File: src/rtl/stream_xor_ctrl.sv
// stream_xor_ctrl: XORs a plaintext nibble stream with a 4-nibble keystream
// block fetched from an external generator addressed by a 2-bit block counter.
module stream_xor_ctrl (
  input  logic       clk,
  input  logic       rst_n,
  input  logic       start,
  input  logic [1:0] ctr_init,
  output logic [1:0] ks_counter,
  input  logic [3:0] ks_word1,
  input  logic [3:0] ks_word2,
  input  logic [3:0] ks_word3,
  input  logic [3:0] ks_word4,
  input  logic       in_valid,
  input  logic [3:0] in_data,
  input  logic       in_last,
  output logic       in_ready,
  output logic       out_valid,
  output logic [3:0] out_data,
  output logic       out_last,
  input  logic       out_ready,
  output logic       busy,
  output logic       ctr_wrap
);

  typedef enum logic [1:0] {IDLE, LOAD, STREAM} state_t;

  state_t      state, state_nxt;
  logic [1:0]  idx;
  logic [15:0] blk;      // {word4, word3, word2, word1}
  logic        start_acc;
  logic        in_acc;
  logic        blk_end;  // 4th nibble of a block accepted and message continues
  logic [3:0]  ks_sel;

  assign start_acc = (state == IDLE) && start;
  assign in_ready  = (state == STREAM) && (!out_valid || out_ready);
  assign in_acc    = in_valid && in_ready;
  assign blk_end   = in_acc && !in_last && (idx == 2'd3);
  assign busy      = (state != IDLE);
  assign ks_sel    = blk[{idx, 2'b00} +: 4];

  // State register
  always_ff @(posedge clk or negedge rst_n) begin
    if (!rst_n) state <= IDLE;
    else        state <= state_nxt;
  end

  // Next-state logic
  always_comb begin
    state_nxt = state;
    case (state)
      IDLE:   if (start_acc) state_nxt = LOAD;
      LOAD:   state_nxt = STREAM;
      STREAM: begin
        if (in_acc && in_last) state_nxt = IDLE;
        else if (blk_end)      state_nxt = LOAD;
      end
      default: state_nxt = IDLE;
    endcase
  end

  // Counter, nibble index, wrap flag and keystream block capture
  always_ff @(posedge clk or negedge rst_n) begin
    if (!rst_n) begin
      ks_counter <= 2'd0;
      idx        <= 2'd0;
      ctr_wrap   <= 1'b0;
      blk        <= 16'd0;
    end else begin
      if (start_acc) begin
        ks_counter <= ctr_init;
        idx        <= 2'd0;
        ctr_wrap   <= 1'b0;
      end
      if (state == LOAD)
        blk <= {ks_word4, ks_word3, ks_word2, ks_word1};
      if (in_acc) begin
        // A last nibble ends the message without advancing the counter;
        // leftover keystream words of the block are simply dropped.
        if (in_last) begin
          idx <= 2'd0;
        end else if (idx == 2'd3) begin
          idx        <= 2'd0;
          ks_counter <= ks_counter + 2'd1;
          if (ks_counter == 2'd3) ctr_wrap <= 1'b1;
        end else begin
          idx <= idx + 2'd1;
        end
      end
    end
  end

  // Output register: a new accept overwrites, otherwise drain on out_ready
  always_ff @(posedge clk or negedge rst_n) begin
    if (!rst_n) begin
      out_valid <= 1'b0;
      out_data  <= 4'd0;
      out_last  <= 1'b0;
    end else if (in_acc) begin
      out_valid <= 1'b1;
      out_data  <= in_data ^ ks_sel;
      out_last  <= in_last;
    end else if (out_valid && out_ready) begin
      out_valid <= 1'b0;
    end
  end

endmodule

File: config.mk
export PLATFORM = ihp-sg13g2
export DESIGN_NAME = stream_xor_ctrl
export DESIGN_NICKNAME = d
export VERILOG_FILES = /design/src/rtl/stream_xor_ctrl.sv
export SDC_FILE = /design/constraint.sdc
export NUM_CORES = 1
export LEC_CHECK = 0
export BUFFER_PORTS_ARGS = -buffer_cell sg13g2_buf_2
export CORE_MARGIN = 22
export CORE_UTILIZATION = 25
export CTS_CLUSTER_DIAMETER = 150
export DETAILED_ROUTE_END_ITERATION = 7
export PLACE_DENSITY = 0.48
export SYNTH_ARGS = -nofsm -noshare
export SYNTH_HDL_FRONTEND = slang
export SYNTH_SLANG_ARGS = --single-unit
export TNS_END_PERCENT = 10
File: constraint.sdc
create_clock -name clk -period 1.1 [get_ports clk]
set_input_delay 0.165 -clock clk [delete_from_list [all_inputs] [get_ports clk]]
set_output_delay 0.165 -clock clk [all_outputs]
set_load 0.02 [all_outputs]
==> results of run 1 <==
[cell type report]
type                       instances  area [sq um]  area share
inverter                           3          16.3     0.00560
clock inverter                     3          16.3     0.00560
sequential                        29          1420       0.488
multi-input combinational         63           900       0.309
timing repair buffer              49           430       0.148
clock buffer                       9           131      0.0448
[final timing paths]
path	cells after the start	from	slack, ns	endpoint
worst min register to register	2	out_data[2]$_DFFE_PN0P_	0.28	out_data[2]$_DFFE_PN0P_
worst min-delay path	2	ks_word3[1]	0.13	blk[9]$_DFFE_PN0P_
max in group asynchronous	2	rst_n	0.61	out_last$_DFFE_PN0P_
worst max-delay path	5	out_valid$_DFFE_PN0P_	0.18	idx[0]$_DFFE_PN0P_
worst max register to register	5	out_valid$_DFFE_PN0P_	0.18	idx[0]$_DFFE_PN0P_
min in group asynchronous	1	rst_n	0.18	blk[1]$_DFFE_PN0P_
[per-layer routing]
| layer | track usage | up-vias | part of all wire |
|---|---|---|---|
| Metal1 | - | 492 | - |
| Metal2 | 0.0852 | 407 | 0.52 |
| Metal3 | 0.0523 | 2 | 0.47 |
| Metal4 | 0 | 0 | 0.0039 |
| Metal5 | 0 | - | 0 |
[layout by cell type, fill, tap and decap left out, drive strengths merged]
| cell type | count |
|---|---|
| mux2 | 17 |
| nor4 | 1 |
| or2 | 1 |
| dfrbpq | 29 |
| nor2 | 4 |
| nand2b | 3 |
| nand2 | 6 |
| xnor2 | 5 |
| a21o | 1 |
| or4 | 1 |
| and3 | 1 |
| inv | 6 |
| buf | 58 |
| a221oi | 1 |
| nor2b | 2 |
| or3 | 1 |
| a21oi | 1 |
| nor3 | 1 |
| o21ai | 8 |
| nand3 | 4 |
| mux4 | 4 |
| nand3b | 1 |
[state kept, by name, summed over array words and instances, names as in the netlist]
| register | count |
|---|---|
| out_data | 4 |
| state | 2 |
| out_last | 1 |
| ks_counter | 2 |
| ctr_wrap | 1 |
| out_valid | 1 |
| blk | 16 |
| idx | 2 |
[metrics by stage]
stage | instances | hold slack, ns | worst slack [ns]
after floorplan | 101 | 0.262 | 0.215
after global placement | 144 | 0.272 | 0.151
after detailed placement | 144 | 0.276 | 0.146
after CTS | 156 | 0.124 | 0.150
after global routing | 156 | 0.112 | 0.0910
final | 156 | 0.134 | 0.176
[cells by family (layout without fill, tap and decap cells)]
kind of cell,count (synthesis),count (layout),synth area share
AOI/OAI and AO/OA,11,11,0.0441
xor gates and xnor gates,5,5,0.0294
muxes,21,21,0.188
DFF,29,29,0.576
buffers and inverters,9,64,0.0596
and+or+nand+nor,26,26,0.104
[report_power, final]
group / internal [mW] / total [mW] / switching (mW)
sequential: 2.09 / 2.25 / 0.166
combinational: 0.611 / 1.07 / 0.459
clock: 0.306 / 0.564 / 0.257
total: 3.01 / 3.89 / 0.883
[worst reg2reg max path: cells and delay by family (launching register included)]
family,cells,stage delay [ns]
AND/OR/NAND/NOR,3,0.41
flip-flops,1,0.18
buffers and inverters,1,0.16
AO/OA/AOI/OAI,1,0.05
==> results.py, run 1 <==
metrics = {
    "outcome": {
        "status": "completed",
    },
    "power_and_ir_drop": {
        "p_leak_nw": 438,
        "power.density_nw_per_um2": 1330,
        "max-vdd-ir-drop_mv": 5.09,
        "p_total_mw": 3.89,
    },
    "setup_path": {
        "crit_type": "reg -> reg",
        "cp.arrival_ns": 1.01,
        "critPathRequiredTime_ns": 1.19,
        "worstPathMaxFanout": 7,
        "cp-end-kind": "flop",
        "worstPathCellList": "nor2b_2 > or3_1 > buf_1 > nand3_1 > o21ai_1",
        "worst-path-buf-inv": 1,
        "crit_path_top_delay_cell": "dfrbpq_1",
        "critPathTopFamily": "simple AND/OR/NAND/NOR gates",
        "cp_slowest_stage_delay_ns": 0.18,
        "start_kind": "flop",
    },
    "route": {
        "drt_first_pass_iters": 4,
        "drc": 0,
        "wl_metal3_mm": 2.16,
        "antenna_left": 0,
        "wl_metal4_um": 18,
        "drt-wirelength-per-cell_um": 29.3,
        "wirelength_mm": 4.57,
        "avgViaCountPerCell": 5.78,
        "drt_iter0_markers": 23,
        "drt-metal2-wl_mm": 2.39,
        "vias": 901,
    },
    "die": {
        "fp-row-count": 26,
        "start_util": 0.254,
        "num_tap_cells": 0,
        "fp.dieH_um": 143,
        "die_w_um": 143,
        "die_area_sq_um": 20500,
        "core_sq_um": 9720,
        "io_pins": 39,
    },
    "synth": {
        "synth_top_cell_area_share": 0.576,
        "ys_ff_latch": 29,
        "syn_area_sq_um": 2470,
        "syn_inst": 101,
        "synth_fp_nets": 129,
        "synth_area_leaders": "dfrbpq_1 (58%), mux2_1 (12%), mux4_1 (6.2%)",
        "post_synth_num_cell_types": 28,
        "synth_ff_type": "dfrbpq_1",
        "seq_area_frac_synth": 0.576,
        "synth_common_cells": "dfrbpq_1 (29), mux2_1 (16), o21ai_1 (8), nand2_1 (6), xnor2_1 (5)",
        "ys_warn_count": 1,
        "synth.most_common_cell": "dfrbpq_1",
        "synth_area_per_cell_sq_um": 24.4,
        "synth_area_leader_cell": "dfrbpq_1",
    },
    "timing": {
        "finalHoldViolations": 0,
        "relSlewSlack": 0.906,
        "grt_setup_unrepaired": "no",
        "setup_viol": 0,
        "clock_skew_ns": 0.00365,
        "drv_fanout": 0,
        "worst_pin_slew_ns": 0.235,
        "maxSlewViolCount": 0,
        "period_needed_ns": 0.924,
        "fmax_ghz": 1.08,
        "setup-tns-final_ns": 0,
        "finalCritPeriodShare": 0.840,
    },
    "cts": {
        "holdBufCountCts": 0,
        "cts_resized": 0,
        "postCtsSetupBuffers": 0,
        "cts_sinks": 29,
        "clockRootBuffer": "buf_4",
        "ctsLongestPathBuffers": 2,
        "clk_pin_slew_worst_paths_ns": 0.04,
        "clk_latency_ns": 0.22,
        "cts_tree": "done",
        "numCtsBuffers": 9,
        "cts_htree_levels": 3,
    },
    "global_routing": {
        "grt_pass1_vias": 1025,
        "grt_overflow": 0,
        "grt_start_max_net_pins": 9,
        "antenna_found_initial": 0,
        "grt_use_total": 0.0334,
        "grt_pass1_wl_mm": 6.95,
    },
    "final_layout": {
        "n_antenna_cell": 0,
        "final_util": 0.300,
        "n_fill_cell": 652,
        "syn_to_final_growth_pct": 18.1,
        "fin_nets": 183,
        "drive_gt1_frac": 0.346,
        "post-route-cell-area_sq_um": 2910,
    },
    "placement": {
        "place_hpwl_mm": 3.70,
        "globalplace.congestion": 0.504,
        "placement.cell_area_sq_um": 2770,
        "io_buffer_count": 38,
    },
    "worst_hold_path": {
        "hp-class": "in -> reg",
    },
    "flow_run": {
        "drv_cap": 0,
    },
}
Power figures use the tool's default switching activity.
==> run 2, diff against run 1 <==
==> constraint.sdc (replaced) <==
create_clock -name clk -period 0.95 [get_ports clk]
set_input_delay 0.1425 -clock clk [delete_from_list [all_inputs] [get_ports clk]]
set_output_delay 0.1425 -clock clk [all_outputs]
set_load 0.02 [all_outputs]
==> run 2 against run 1 <==
Effect of this change:
- clock skew up 0.0041 ns
- register-to-register slack got worse by 0.15 ns
- critical path depth down 1
- utilization up 0.65 points
- non-clock buffer count rose by 2
- clock power rose by 17%
- final cell count up 1.3%
- die area unchanged
- count of clock-buffer cells in the layout unchanged
- via count down 1.0%
- sequential share of layout area is 0.98 points lower
- maximum frequency about the same
- critical path type unchanged
- largest cell class unchanged
==> results.py, run 2 (synthesized netlist as in run 1, its figures left out) <==
metrics = {
    "cts": {
        "cts_htree_levels": 3,
        "cts_sinks": 29,
        "ctsLongestPathBuffers": 2,
        "holdBufCountCts": 0,
        "clk_pin_slew_worst_paths_ns": 0.04,
        "numCtsBuffers": 9,
        "clockRootBuffer": "buf_4",
        "clk_latency_ns": 0.22,
        "cts_tree": "done",
    },
    "worst_hold_path": {
        "hp-class": "in -> reg",
    },
    "setup_path": {
        "worstPathCellList": "nand2b_2 > or3_2 > or2_1 > o21ai_1",
        "cp.arrival_ns": 1.01,
        "crit_type": "reg -> reg",
        "critPathRequiredTime_ns": 1.04,
        "worstPathMaxFanout": 8,
        "r2r_slack_ns": 0.03,
        "cp_slowest_stage_delay_ns": 0.23,
        "start_kind": "flop",
        "crit_path_top_delay_cell": "or3_2",
        "cp-end-kind": "flop",
    },
    "die": {
        "core_sq_um": 9720,
        "num_tap_cells": 0,
        "fp.dieH_um": 143,
        "io_pins": 39,
        "die_area_sq_um": 20500,
        "fp-row-count": 26,
        "die_w_um": 143,
        "start_util": 0.254,
    },
    "timing": {
        "clock_skew_ns": 0.00773,
        "relSlewSlack": 0.915,
        "finalCritPeriodShare": 0.973,
        "maxSlewViolCount": 0,
        "setup_viol": 0,
        "grt_setup_unrepaired": "yes",
        "worst_pin_slew_ns": 0.214,
        "drv_fanout": 0,
        "finalHoldViolations": 0,
        "fmax_ghz": 1.08,
        "layout_setup_ws_ns": 0.0261,
        "period_needed_ns": 0.924,
    },
    "flow_run": {
        "drv_cap": 0,
    },
    "route": {
        "wl_metal4_um": 7,
        "avgViaCountPerCell": 5.65,
        "drt-wirelength-per-cell_um": 29.3,
        "wl_metal3_mm": 2.15,
        "vias": 892,
        "drt_first_pass_iters": 4,
        "antenna_left": 0,
        "drt_iter0_markers": 27,
        "drt-metal2-wl_mm": 2.47,
        "drc": 0,
        "wirelength_mm": 4.63,
    },
    "outcome": {
        "status": "completed",
    },
    "final_layout": {
        "top_regs": "blk: 16 flops, out_data: 4 flops",
        "regMostFlops": "blk",
        "drive_gt1_frac": 0.373,
        "n_fill_cell": 657,
        "stdcell_count": 158,
        "n_antenna_cell": 0,
        "seq_area_sq_um": 1420,
        "syn_to_final_growth_pct": 20.7,
        "layout.cells.most_common": "buf_2",
        "multi_input_area_sq_um": 902,
        "largest_register_ffs": 16,
        "fin_nets": 185,
        "mostFrequentLayoutCells": "buf_2 (40), dfrbpq_1 (28), mux2_1 (16)",
        "final_util": 0.306,
    },
    "placement": {
        "place_inst": 146,
        "io_buffer_count": 38,
        "place_hpwl_mm": 3.71,
        "globalplace.congestion": 0.503,
        "dp_slack_ns": 0.0236,
    },
    "power_and_ir_drop": {
        "power.density_nw_per_um2": 1550,
        "max-vdd-ir-drop_mv": 12.2,
        "p_leak_nw": 434,
    },
    "global_routing": {
        "grt_pass1_vias": 1053,
        "grt_pass1_wl_mm": 6.94,
        "grt_start_max_net_pins": 9,
        "grt_overflow": 0,
        "grt_use_total": 0.0337,
        "antenna_found_initial": 0,
    },
}
## run 2: timing repair
item | in CTS | in global routing
setup endpoints to repair | 0 | 7
setup buffers | 0 | 0
gates resized for setup | 0 | 4
## run 2: worst paths after layout
| kind | startpoint | endpoint | cells after the start |
|---|---|---|---|
| max reg2reg | state[0]$_DFFE_PN0P_ | idx[0]$_DFFE_PN0P_ | 4 |
| max | state[0]$_DFFE_PN0P_ | idx[0]$_DFFE_PN0P_ | 4 |
| min | ks_word1[1] | blk[1]$_DFFE_PN0P_ | 2 |
| min reg2reg | out_data[2]$_DFFE_PN0P_ | out_data[2]$_DFFE_PN0P_ | 2 |
| min in group asynchronous | rst_n | blk[1]$_DFFE_PN0P_ | 1 |
| max in group asynchronous | rst_n | out_data[2]$_DFFE_PN0P_ | 2 |
## run 2: worst max-delay path, delay by kind of cell, from the launching register on
family / cells / cell delay (ns)
AND/OR/NAND/NOR: 3 / 0.51
flip-flops: 1 / 0.18
AO/OA/AOI/OAI: 1 / 0.10
## run 2: power breakdown
| group | internal (mW) | switching, mW | total, mW |
|---|---|---|---|
| clock network | 0.355 | 0.306 | 0.661 |
| registers | 2.42 | 0.197 | 2.62 |
| logic | 0.779 | 0.543 | 1.32 |
| total | 3.55 | 1.05 | 4.60 |
## run 2: layout make-up
cell class              instances  share of cell area
clock inverters                 3             0.00548
multi-input cells              63               0.303
repair buffers                 51               0.165
flip-flops and latches         29               0.478
clock buffers                   9              0.0439
inverters                       3             0.00548
## run 2: through the flow
stage               hold slack (ns)  instance area (sq um)  power [mW]  TNS, ns
detailed placement            0.276                   2810        3.95        0
global route                 0.0823                   2980        4.85   -0.105
global placement              0.272                   2810        3.92        0
CTS                          0.0901                   2950        4.63        0
floorplan                     0.240                   2470        3.61        0
finish                        0.105                   2980        4.60        0
## run 2: per-layer routing
| metal | global-route usage | up-vias | part of all wire |
|---|---|---|---|
| Metal1 | - | 497 | - |
| Metal2 | 0.0810 | 393 | 0.53 |
| Metal3 | 0.0565 | 2 | 0.46 |
| Metal4 | 0 | 0 | 0.0015 |
| Metal5 | 0 | - | 0 |
==> run 3, diff against run 2 <==
--- a/config.mk
+++ b/config.mk
@@ -5,12 +5,14 @@
 export SDC_FILE = /design/constraint.sdc
 export NUM_CORES = 1
 export LEC_CHECK = 0
+export ABC_AREA = 1
 export BUFFER_PORTS_ARGS = -buffer_cell sg13g2_buf_2
 export CORE_MARGIN = 22
 export CORE_UTILIZATION = 25
 export CTS_CLUSTER_DIAMETER = 150
 export DETAILED_ROUTE_END_ITERATION = 7
 export PLACE_DENSITY = 0.48
+export SKIP_LAST_GASP = 1
 export SYNTH_ARGS = -nofsm -noshare
 export SYNTH_HDL_FRONTEND = slang
 export SYNTH_SLANG_ARGS = --single-unit
==> run 3 against run 2 <==
Effect of this change:
- clock power grew 0.9%
- setup slack lost 0.025 ns
- global-route usage grew 0.29 points
- worst hold slack lost 0.0088 ns
- sequential share of layout area shrank 1.7 points
- utilization grew 0.80 points
- clock skew shrank 0.0052 ns
- total power shrank 1.0%
- synthesized cell count grew 47%
- final cell count grew 34%
- maximum frequency shrank 2.7%
- non-clock buffer count grew 4
- critical path type unchanged
- largest cell class unchanged
- largest power group unchanged
==> results.py, run 3 <==
metrics = {
    "setup_path": {
        "crit_type": "reg -> reg",
        "worstPathMaxFanout": 3,
        "cp-end-kind": "flop",
        "start_kind": "flop",
        "cp.arrival_ns": 1.04,
        "critPathRequiredTime_ns": 1.04,
    },
    "power_and_ir_drop": {
        "power.density_nw_per_um2": 1480,
        "max-vdd-ir-drop_mv": 15.5,
        "p_leak_nw": 431,
        "p_total_mw": 4.56,
    },
    "timing": {
        "relSlewSlack": 0.914,
        "finalCritPeriodShare": 0.999,
        "fmax_ghz": 1.05,
        "finalHoldViolations": 0,
        "maxSlewViolCount": 0,
        "grt_setup_unrepaired": "yes",
        "setup_viol": 0,
        "period_needed_ns": 0.949,
        "drv_fanout": 0,
        "worst_pin_slew_ns": 0.214,
        "clock_skew_ns": 0.00255,
        "worst_hold_slack_ns": 0.0964,
    },
    "route": {
        "drc": 0,
        "antenna_left": 0,
        "drt_first_pass_iters": 4,
        "drt-wirelength-per-cell_um": 24.0,
        "vias": 1101,
        "drt_iter0_markers": 31,
        "avgViaCountPerCell": 5.22,
        "wirelength_mm": 5.06,
    },
    "synth": {
        "synth_top_cell_area_share": 0.569,
        "synth_area_per_cell_sq_um": 16.9,
        "syn_area_sq_um": 2500,
        "seq_area_frac_synth": 0.569,
        "synth_common_cells": "nand2_1 (38), dfrbpq_1 (29), inv_1 (15), mux2_1 (11), a21oi_1 (10)",
        "ys_warn_count": 1,
        "synth_ff_type": "dfrbpq_1",
        "ys_ff_latch": 29,
        "synth_area_leader_cell": "dfrbpq_1",
        "synth_area_leaders": "dfrbpq_1 (57%), nand2_1 (11%), mux2_1 (8.0%)",
        "post_synth_num_cell_types": 18,
        "synth.most_common_cell": "nand2_1",
        "syn_inst": 148,
        "synth_fp_nets": 176,
    },
    "cts": {
        "clockRootBuffer": "buf_4",
        "cts_sinks": 29,
        "postCtsSetupBuffers": 0,
        "clk_latency_ns": 0.22,
        "cts_htree_levels": 3,
        "holdBufCountCts": 0,
        "ctsLongestPathBuffers": 2,
        "numCtsBuffers": 9,
        "cts_resized": 0,
        "cts_tree": "done",
        "clk_pin_slew_worst_paths_ns": 0.04,
    },
    "global_routing": {
        "grt_overflow": 0,
        "antenna_found_initial": 0,
        "grt_start_max_net_pins": 9,
        "grt_use_total": 0.0366,
        "grt_pass1_vias": 1207,
        "grt_pass1_wl_mm": 7.59,
    },
    "final_layout": {
        "largest_register_ffs": 16,
        "fin_nets": 238,
        "top_regs": "blk: 16 flops, out_data: 4 flops",
        "drive_gt1_frac": 0.265,
        "stdcell_count": 211,
        "post-route-cell-area_sq_um": 3080,
        "n_fill_cell": 678,
        "syn_to_final_growth_pct": 23.5,
        "regMostFlops": "blk",
        "mostFrequentLayoutCells": "buf_2 (42), nand2_1 (38), dfrbpq_1 (29)",
        "layout.cells.most_common": "buf_2",
        "n_antenna_cell": 0,
    },
    "placement": {
        "place_inst": 199,
        "place_hpwl_mm": 3.98,
        "placement.cell_area_sq_um": 2940,
        "io_buffer_count": 38,
        "globalplace.congestion": 0.482,
    },
    "die": {
        "die_area_sq_um": 20700,
        "die_w_um": 144,
        "start_util": 0.254,
        "core_sq_um": 9810,
        "io_pins": 39,
        "num_tap_cells": 0,
        "fp-row-count": 26,
        "fp.dieH_um": 144,
    },
    "worst_hold_path": {
        "hp-class": "in -> reg",
    },
    "flow_run": {
        "drv_cap": 0,
    },
    "outcome": {
        "status": "completed",
    },
}
[run 3: changes by cell type after synthesis, sizes merged, moves of 4 or more]
cell   previous run  this run
nor2b             2         6
inv               3        16
nor2              4         9
mux2             17        11
mux4              4         0
nand2             6        38
a21oi             1        10
xnor2             5         0
[run 3: layer usage]
| layer | share of wire | global-route usage | wire (um) | vias up |
|---|---|---|---|---|
| Metal1 | - | - | - | 623 |
| Metal2 | 0.54 | 0.0899 | 2720 | 469 |
| Metal3 | 0.45 | 0.0600 | 2270 | 9 |
| Metal4 | 0.015 | 0 | 74 | 0 |
| Metal5 | 0 | 0 | 0 | - |
[run 3: cells by family (layout without fill, tap and decap cells)]
kind of cell | Yosys count | after routing | synth area share
and+or+nand+nor | 68 | 68 | 0.223
DFF | 29 | 29 | 0.569
AOI/OAI and AO/OA | 20 | 20 | 0.0734
buffers and inverters | 20 | 83 | 0.0545
muxes | 11 | 11 | 0.0799
[run 3: where the power goes]
group | switching, mW | internal, mW
sequential | 0.173 | 2.41
clock | 0.312 | 0.355
combinational | 0.674 | 0.636
total | 1.16 | 3.40
[run 3: through the flow]
stage	setup slack, ns	setup TNS, ns	util
final	0.000692	0	0.314
after global routing	-0.0826	-0.460	0.314
after CTS	0.00680	0	0.314
after detailed placement	0.00386	0	0.299
after global placement	0.0128	0	0.299
after floorplan	0.0662	0	-
[run 3: area by class of cell]
type                            count  area [sq um]  share of cell area
Sequential cell                    29          1420               0.461
Multi-Input combinational cell     99           940               0.305
Timing Repair Buffer               55           483               0.156
Clock buffer                        9           131              0.0424
Inverter                           16          94.3              0.0306
Clock inverter                      3          16.3             0.00529
[run 3: worst paths after layout]
check | startpoint | endpoint | slack (ns) | cells after the start
worst max register to register | state[1]$_DFFE_PN0P_ | idx[0]$_DFFE_PN0P_ | 0.0007 | 7
worst max-delay path | state[1]$_DFFE_PN0P_ | idx[0]$_DFFE_PN0P_ | 0.0007 | 7
min in group asynchronous | rst_n | blk[15]$_DFFE_PN0P_ | 0.16 | 1
worst min register to register | out_last$_DFFE_PN0P_ | out_last$_DFFE_PN0P_ | 0.29 | 2
worst min-delay path | ks_word1[3] | blk[3]$_DFFE_PN0P_ | 0.1 | 3
max in group asynchronous | rst_n | blk[11]$_DFFE_PN0P_ | 0.50 | 2
[run 3: critical path, stage by stage (launching register included)]
cell	delay, ns
dfrbpq_1	0.20
inv_4	0.03
nor2_2	0.05
nand3_1	0.15
buf_1	0.12
nor2_1	0.13
nand2_1	0.09
o21ai_1	0.05
